File: config.mk
export PLATFORM = asap7
export DESIGN_NAME = hwlp_seq_flat
export DESIGN_NICKNAME = d
export VERILOG_FILES = /design/src/rtl/mage_pkg.sv /design/src/rtl/hwlp_seq_if.sv /design/src/rtl/hwlp_nest_cnt.sv /design/src/rtl/hwlp_seq.sv /design/src/flat_wrapper.sv
export SDC_FILE = /design/constraint.sdc
export NUM_CORES = 2
export LEC_CHECK = 0
export BUFFER_PORTS_ARGS = -buffer_cell BUFx2_ASAP7_75t_R
export CORE_MARGIN = 2
export CORE_UTILIZATION = 45
export CORNER = WC
export DETAILED_ROUTE_END_ITERATION = 10
export PLACE_DENSITY = 0.78
export SYNTH_ARGS = -nofsm -noshare
export SYNTH_HDL_FRONTEND = slang
export SYNTH_SLANG_ARGS = --single-unit
export TNS_END_PERCENT = 100
File: constraint.sdc
# times in ps, capacitances in fF
create_clock -name clk_i -period 9790 [get_ports clk_i]
set_input_delay 2937 -clock clk_i [delete_from_list [all_inputs] [get_ports clk_i]]
set_output_delay 2937 -clock clk_i [all_outputs]
set_load 10 [all_outputs]
File: src/rtl/mage_pkg.sv
// Shared types and sizes for the hardware-loop sequencer.
// Holds the register-file entry layout and the bound-masking helper.
package mage_pkg;

    localparam int N_LP              = 4;
    localparam int NBIT_LP_IV        = 16;
    localparam int HWLP_RF_SIZE      = 8;
    localparam int LOG2_HWLP_RF_SIZE = 3;
    localparam int NACT_W            = $clog2(N_LP) + 1;

    typedef logic [N_LP-1:0][NBIT_LP_IV-1:0] iv_vec_t;

    typedef struct packed {
        iv_vec_t         iv;
        logic            valid;
        logic [N_LP-1:0] end_cond;
        logic            end_lp;
    } hwlp_entry_t;

    // Zero the bounds of inactive loops; a count of 0 means one loop, and counts above N_LP saturate.
    function automatic iv_vec_t mask_bounds(input iv_vec_t b, input logic [NACT_W-1:0] n);
        logic [NACT_W-1:0] n_eff;
        iv_vec_t           r;
        if (n == {NACT_W{1'b0}}) begin
            n_eff = NACT_W'(1);
        end else if (n > NACT_W'(N_LP)) begin
            n_eff = NACT_W'(N_LP);
        end else begin
            n_eff = n;
        end
        for (int k = 0; k < N_LP; k++) begin
            r[k] = (k < int'(n_eff)) ? b[k] : {NBIT_LP_IV{1'b0}};
        end
        return r;
    endfunction

endpackage

File: src/rtl/hwlp_seq_if.sv
// Controller-side bundle for the hardware-loop sequencer.
// The master drives the control and configuration; the slave returns status and the IV register file.
interface hwlp_seq_if;
    import mage_pkg::*;

    logic                                      start_i;
    logic                                      abort_i;
    logic                                      stall_i;
    logic [NACT_W-1:0]                         n_active_lp_i;
    logic [N_LP*NBIT_LP_IV-1:0]                loop_bound_i;
    logic                                      busy_o;
    logic                                      done_o;
    logic [HWLP_RF_SIZE*N_LP*NBIT_LP_IV-1:0]   hwlp_rf_o;
    logic [HWLP_RF_SIZE-1:0]                   hwlp_valid_o;
    logic [HWLP_RF_SIZE*N_LP-1:0]              hwlp_end_condition_o;
    logic [HWLP_RF_SIZE-1:0]                   end_lp_o;

    modport master (
        output start_i, abort_i, stall_i, n_active_lp_i, loop_bound_i,
        input  busy_o, done_o, hwlp_rf_o, hwlp_valid_o, hwlp_end_condition_o, end_lp_o
    );

    modport slave (
        input  start_i, abort_i, stall_i, n_active_lp_i, loop_bound_i,
        output busy_o, done_o, hwlp_rf_o, hwlp_valid_o, hwlp_end_condition_o, end_lp_o
    );

endinterface

File: src/rtl/hwlp_nest_cnt.sv
// Cascaded nested-loop counters: loop 0 advances on every enable, and loop k
// advances only when every inner loop sits at its bound.
module hwlp_nest_cnt import mage_pkg::*; (
    input  logic            clk_i,
    input  logic            rst_i,
    input  logic            en,
    input  logic            clr,
    input  iv_vec_t         bound,
    output iv_vec_t         iv,
    output logic [N_LP-1:0] end_condition,
    output logic            last
);

    iv_vec_t         iv_r;
    logic [N_LP-1:0] end_cond_s;
    logic [N_LP-1:0] carry_s;
    logic            acc_s;

    // End-condition flags and the carry chain from the inner loops outward.
    always_comb begin
        end_cond_s = {N_LP{1'b0}};
        carry_s    = {N_LP{1'b0}};
        acc_s      = 1'b1;
        for (int k = 0; k < N_LP; k++) begin
            end_cond_s[k] = (iv_r[k] == bound[k]);
            carry_s[k]    = acc_s;
            acc_s         = acc_s & end_cond_s[k];
        end
    end

    // Counter state; a loop at its bound wraps to 0 instead of incrementing.
    always_ff @(posedge clk_i or posedge rst_i) begin
        if (rst_i) begin
            iv_r <= {(N_LP*NBIT_LP_IV){1'b0}};
        end else if (clr) begin
            iv_r <= {(N_LP*NBIT_LP_IV){1'b0}};
        end else if (en) begin
            for (int k = 0; k < N_LP; k++) begin
                if (carry_s[k]) begin
                    iv_r[k] <= end_cond_s[k] ? {NBIT_LP_IV{1'b0}} : iv_r[k] + NBIT_LP_IV'(1'b1);
                end
            end
        end
    end

    assign iv            = iv_r;
    assign end_condition = end_cond_s;
    assign last          = &end_cond_s;

endmodule

File: src/rtl/hwlp_seq.sv
// Nested hardware-loop sequencer: pushes one IV snapshot per cycle into a shift
// register file, drains it after the last iteration and pulses done.
module hwlp_seq import mage_pkg::*; (
    input  logic       clk_i,
    input  logic       rst_i,
    hwlp_seq_if.slave  bus
);

    typedef enum logic [1:0] {
        ST_IDLE  = 2'd0,
        ST_RUN   = 2'd1,
        ST_DRAIN = 2'd2
    } state_t;

    localparam logic [LOG2_HWLP_RF_SIZE-1:0] DRAIN_LAST = LOG2_HWLP_RF_SIZE'(HWLP_RF_SIZE - 1);
    localparam int ENT_IV_W = N_LP * NBIT_LP_IV;

    state_t                         state_r;
    state_t                         state_nx_s;
    iv_vec_t                        bound_r;
    iv_vec_t                        bound_in_s;
    iv_vec_t                        bound_s;
    iv_vec_t                        iv_s;
    logic [N_LP-1:0]                end_cond_s;
    logic                           last_s;
    logic [LOG2_HWLP_RF_SIZE-1:0]   drain_cnt_r;
    logic                           done_r;
    hwlp_entry_t                    rf_r [HWLP_RF_SIZE];
    hwlp_entry_t                    new_entry_s;
    logic                           start_ok_s;
    logic                           push_s;
    logic                           drain_shift_s;
    logic                           drain_last_s;
    logic                           cnt_clr_s;

    assign bound_in_s = mask_bounds(bus.loop_bound_i, bus.n_active_lp_i);

    // Cycle qualifiers; the start cycle itself pushes the first snapshot, using the live bounds.
    always_comb begin
        start_ok_s    = (state_r == ST_IDLE) && bus.start_i && !bus.abort_i;
        push_s        = !bus.abort_i && !bus.stall_i && (start_ok_s || (state_r == ST_RUN));
        drain_shift_s = !bus.abort_i && !bus.stall_i && (state_r == ST_DRAIN);
        drain_last_s  = drain_shift_s && (drain_cnt_r == DRAIN_LAST);
        cnt_clr_s     = bus.abort_i || ((state_r == ST_IDLE) && !start_ok_s);
        if (state_r == ST_IDLE) begin
            bound_s = bound_in_s;
        end else begin
            bound_s = bound_r;
        end
        new_entry_s = '0;
        if (push_s) begin
            new_entry_s.iv       = iv_s;
            new_entry_s.valid    = 1'b1;
            new_entry_s.end_cond = end_cond_s;
            new_entry_s.end_lp   = last_s;
        end else begin
            new_entry_s = '0;
        end
    end

    hwlp_nest_cnt u_cnt (
        .clk_i         (clk_i),
        .rst_i         (rst_i),
        .en            (push_s),
        .clr           (cnt_clr_s),
        .bound         (bound_s),
        .iv            (iv_s),
        .end_condition (end_cond_s),
        .last          (last_s)
    );

    // Next-state logic; abort overrides everything.
    always_comb begin
        state_nx_s = state_r;
        if (bus.abort_i) begin
            state_nx_s = ST_IDLE;
        end else begin
            case (state_r)
                ST_IDLE: begin
                    if (start_ok_s) begin
                        state_nx_s = (push_s && last_s) ? ST_DRAIN : ST_RUN;
                    end else begin
                        state_nx_s = ST_IDLE;
                    end
                end
                ST_RUN: begin
                    if (push_s && last_s) begin
                        state_nx_s = ST_DRAIN;
                    end else begin
                        state_nx_s = ST_RUN;
                    end
                end
                ST_DRAIN: begin
                    if (drain_last_s) begin
                        state_nx_s = ST_IDLE;
                    end else begin
                        state_nx_s = ST_DRAIN;
                    end
                end
                default: state_nx_s = ST_IDLE;
            endcase
        end
    end

    // State, latched configuration, drain counter and done pulse.
    always_ff @(posedge clk_i or posedge rst_i) begin
        if (rst_i) begin
            state_r     <= ST_IDLE;
            bound_r     <= {(N_LP*NBIT_LP_IV){1'b0}};
            drain_cnt_r <= {LOG2_HWLP_RF_SIZE{1'b0}};
            done_r      <= 1'b0;
        end else begin
            state_r <= state_nx_s;
            done_r  <= drain_last_s;
            if (start_ok_s) begin
                bound_r <= bound_in_s;
            end
            if (bus.abort_i || (state_r != ST_DRAIN) || drain_last_s) begin
                drain_cnt_r <= {LOG2_HWLP_RF_SIZE{1'b0}};
            end else if (drain_shift_s) begin
                drain_cnt_r <= drain_cnt_r + LOG2_HWLP_RF_SIZE'(1'b1);
            end
        end
    end

    // IV register file: entry 0 is the newest snapshot.
    always_ff @(posedge clk_i or posedge rst_i) begin
        if (rst_i) begin
            for (int k = 0; k < HWLP_RF_SIZE; k++) rf_r[k] <= '0;
        end else if (bus.abort_i) begin
            for (int k = 0; k < HWLP_RF_SIZE; k++) rf_r[k] <= '0;
        end else if (push_s || drain_shift_s) begin
            for (int k = HWLP_RF_SIZE - 1; k > 0; k--) rf_r[k] <= rf_r[k-1];
            rf_r[0] <= new_entry_s;
        end
    end

    // Flatten the register file onto the output buses.
    always_comb begin
        bus.hwlp_rf_o            = '0;
        bus.hwlp_valid_o         = '0;
        bus.hwlp_end_condition_o = '0;
        bus.end_lp_o             = '0;
        for (int k = 0; k < HWLP_RF_SIZE; k++) begin
            bus.hwlp_rf_o[k*ENT_IV_W +: ENT_IV_W]     = rf_r[k].iv;
            bus.hwlp_valid_o[k]                       = rf_r[k].valid;
            bus.hwlp_end_condition_o[k*N_LP +: N_LP]  = rf_r[k].end_cond;
            bus.end_lp_o[k]                           = rf_r[k].end_lp;
        end
    end

    assign bus.busy_o = (state_r == ST_RUN) || (state_r == ST_DRAIN);
    assign bus.done_o = done_r;

endmodule

File: src/flat_wrapper.sv
// flat-port wrapper written by rule: the top's interface ports become plain ports
module hwlp_seq_flat import mage_pkg::*;
  (clk_i, rst_i, bus_start_i, bus_abort_i, bus_stall_i, bus_n_active_lp_i, bus_loop_bound_i, bus_busy_o, bus_done_o, bus_hwlp_rf_o, bus_hwlp_valid_o, bus_hwlp_end_condition_o, bus_end_lp_o);
  hwlp_seq_if bus_i ();
  input  logic clk_i;
  input  logic rst_i;
  input wire logic [$bits(bus_i.start_i)-1:0] bus_start_i;
  input wire logic [$bits(bus_i.abort_i)-1:0] bus_abort_i;
  input wire logic [$bits(bus_i.stall_i)-1:0] bus_stall_i;
  input wire logic [$bits(bus_i.n_active_lp_i)-1:0] bus_n_active_lp_i;
  input wire logic [$bits(bus_i.loop_bound_i)-1:0] bus_loop_bound_i;
  output wire logic [$bits(bus_i.busy_o)-1:0] bus_busy_o;
  output wire logic [$bits(bus_i.done_o)-1:0] bus_done_o;
  output wire logic [$bits(bus_i.hwlp_rf_o)-1:0] bus_hwlp_rf_o;
  output wire logic [$bits(bus_i.hwlp_valid_o)-1:0] bus_hwlp_valid_o;
  output wire logic [$bits(bus_i.hwlp_end_condition_o)-1:0] bus_hwlp_end_condition_o;
  output wire logic [$bits(bus_i.end_lp_o)-1:0] bus_end_lp_o;
  assign bus_i.start_i = bus_start_i;
  assign bus_i.abort_i = bus_abort_i;
  assign bus_i.stall_i = bus_stall_i;
  assign bus_i.n_active_lp_i = bus_n_active_lp_i;
  assign bus_i.loop_bound_i = bus_loop_bound_i;
  assign bus_busy_o = bus_i.busy_o;
  assign bus_done_o = bus_i.done_o;
  assign bus_hwlp_rf_o = bus_i.hwlp_rf_o;
  assign bus_hwlp_valid_o = bus_i.hwlp_valid_o;
  assign bus_hwlp_end_condition_o = bus_i.hwlp_end_condition_o;
  assign bus_end_lp_o = bus_i.end_lp_o;
  hwlp_seq u_core (.clk_i(clk_i), .rst_i(rst_i), .bus(bus_i));
endmodule
==> out/metrics.cfg <==
[timing]
finClkSkew_ps = 15.9
period_share = 0.393
post-route-min-period_ps = 3851
finalHoldViolations = 0
setup_tns_ps = 0
relSlewSlack = -0.138
hold_slack_ps = 83.0
fin_ws_ps = 5939
rsz0062_at_grt = false
drv_slew = 117
tightest_slew_ps = 364
clock.fmax_mhz = 260
setup_viol = 0

[critical_path]
r2r_end = u_core.bus.hwlp_rf_o[364]
r2r-start = u_core.state_r[0]
cp_max_fo = 81
required_ps = 9912
critPathKind = in -> reg
crit_start = bus_start_i
cp-start-kind = primary input
rrSetupSlack_ps = 8493
end_kind = flip-flop
worstPathArrival_ps = 3974
crit_end = u_core.bus.hwlp_rf_o[364]
reg2reg_depth = 10

[worst_hold_path]
hold_path.class = reg -> reg

[status]
violations = slew limit
status = finished with violations

[logic_synthesis]
seq_area_frac_synth = 0.524
synth.most_common_cell = DFFASRHQNx1
syn_avg_cell_area_um2 = 0.146
synth_commonest_cells = DFFASRHQNx1, INVx1, AO21x1
yosys_register_bits = 694
synthFlopType = DFFASRHQNx1
ys_warn_count = 1
synthTopCellsByArea = DFFASRHQNx1, AOI21x1, AO21x1, INVx1, BUFx2
synthDistinctLibCells = 45
synthCells = 3450
synthArstFlopShare = 1.00
synth_area_um2 = 502
yosys.area.top_type = DFFASRHQNx1
synth_top_area_frac = 0.524

[drt]
via_per_inst = 7.62
route.m3.wl_um = 6680
wl_per_cell_um = 2.85
finalWirelength_um = 13900
wl_m2_um = 4710
drt_pass1_iterations = 4
antenna_left = 0
first_iter_violations = 1426
dr_total_vias = 37106
wl_m4_um = 1940
drc = 0

[layout]
diodes = 0
drive_gt1_frac = 0.200
finalNonFillerCells = 4870
final_util = 0.528
nets = 4605
area_growth_pct = 16.3
nFillCells = 5571

[clock_network]
cts_hold_buf = 0
cts.sinks = 694
postCtsSetupRepairBufs = 0
cts.path.max_buffers = 3
clk_pin_slew_worst_paths_ps = 23
cts_resized = 0
cts_root_buf = BUFx8
cts_max_level = 2
clock_latency_ps = 141
cts_buffers = 40
cts_tree = done

[grt]
grt_pass1_wl_um = 20300
grt_overflow = 0
grt_use_total = 0.115
grt_pass1_vias = 31966
grt_max_degree = 116

[placed_design]
pre_cts_ws_ps = 5861
dp.cells = 4798
dp_hpwl_um = 10600
place_congestion = 0.592
portBuffers = 633

[die]
rows = 123
core_um2 = 1110
die_area_um2 = 1400
die_height_um = 37.4
initial_core_util = 0.454
die_w_um = 37.4
io_pins = 634

[power]
power.density_nw_per_um2 = 270
leakagePower_nw = 5160
ir_drop_uv = 182

[run]
maxCapViolCount = 0

==> layout make-up <==
cell class / instances / area, µm² / share of cell area
tie: 694 / 30.4 / 0.0520
multi-input combinational: 1751 / 184 / 0.316
clock buffer: 60 / 15.4 / 0.0263
inverter: 675 / 29.6 / 0.0507
tap: 308 / 8.98 / 0.0154
sequential: 694 / 263 / 0.451
timing repair buffer: 677 / 50.9 / 0.0872
clock inverter: 11 / 1.24 / 0.00212
==> how the worst min path moves through the flow <==
stage	from	endpoint	slack (ps)	depth (start not counted)
after detailed placement	u_core.u_cnt.iv[63]	u_core.u_cnt.iv[63]	83	1
after CTS	u_core.u_cnt.iv[63]	u_core.u_cnt.iv[63]	83	1
after global routing	u_core.u_cnt.iv[63]	u_core.u_cnt.iv[63]	85	1
after global placement	u_core.u_cnt.iv[63]	u_core.u_cnt.iv[63]	83	1
after floorplan	u_core.u_cnt.iv[63]	u_core.u_cnt.iv[63]	80	1
final	u_core.bus.hwlp_rf_o[506]	u_core.bus.hwlp_rf_o[506]	83	1
==> stage by stage <==
stage	total power [W]	area, µm²
after detailed placement	0.000109	567
after global routing	0.000162	584
final	0.000157	584
after CTS	0.000157	584
after floorplan	0.000100	532
after global placement	0.000108	567
==> cell families (layout without fill, tap and decap cells) <==
group	count (synthesis)	count (layout)	share of synthesized area
AND/OR/NAND/NOR	361	361	0.0677
XOR/XNOR	29	29	0.00926
AO/OA/AOI/OAI	1361	1361	0.290
buffers and inverters	1004	1423	0.109
flip-flops	694	694	0.524
other	1	694	0.0000871
==> registers in the layout (all words and copies together), names as in the netlist <==
register,flops
u_core.bound_r,64
u_core.bus.done_o,1
u_core.bus.end_lp_o,8
u_core.bus.hwlp_end_condition_o,32
u_core.bus.hwlp_rf_o,512
u_core.bus.hwlp_valid_o,8
u_core.drain_cnt_r,3
u_core.state_r,2
u_core.u_cnt.iv,64
==> power breakdown <==
part / switching [W] / leakage [nW] / internal, W
logic: 0.0000327 / 3330 / 0.0000122
registers: 0.00000550 / 1480 / 0.0000527
clock network: 0.0000232 / 344 / 0.0000261
total: 0.0000614 / 5160 / 0.0000910
==> metal layers <==
metal / up-vias / share of wire / global-route usage
M3: 3132 / 0.48 / 0.228
M4: 450 / 0.14 / 0.0441
M2: 20711 / 0.34 / 0.268
M6: 0 / 0 / 0
M1: 12811 / - / -
M5: 2 / 0.038 / 0.0229
M7: - / 0 / 0
==> cells in the final DEF (no fill, tap or decap), drive strengths merged, types with 43 or more instances in the layout <==
master / count
BUF: 737
AO32: 47
INV: 685
AND3: 94
AOI21: 501
AO21: 601
OAI21: 43
DFFASRHQN: 694
TIEHI: 694
NAND2: 51
==> worst max-delay path: stages <==
cell and delay, ps:
BUFx2 26, INVx1 28, NAND2x1 22, OA211x2 113, NOR2x2 109, BUFx6f 123
BUFx5 150, BUFx5 137, BUFx5 158, AOI21x1 35
(Power assumes the default switching activity.)
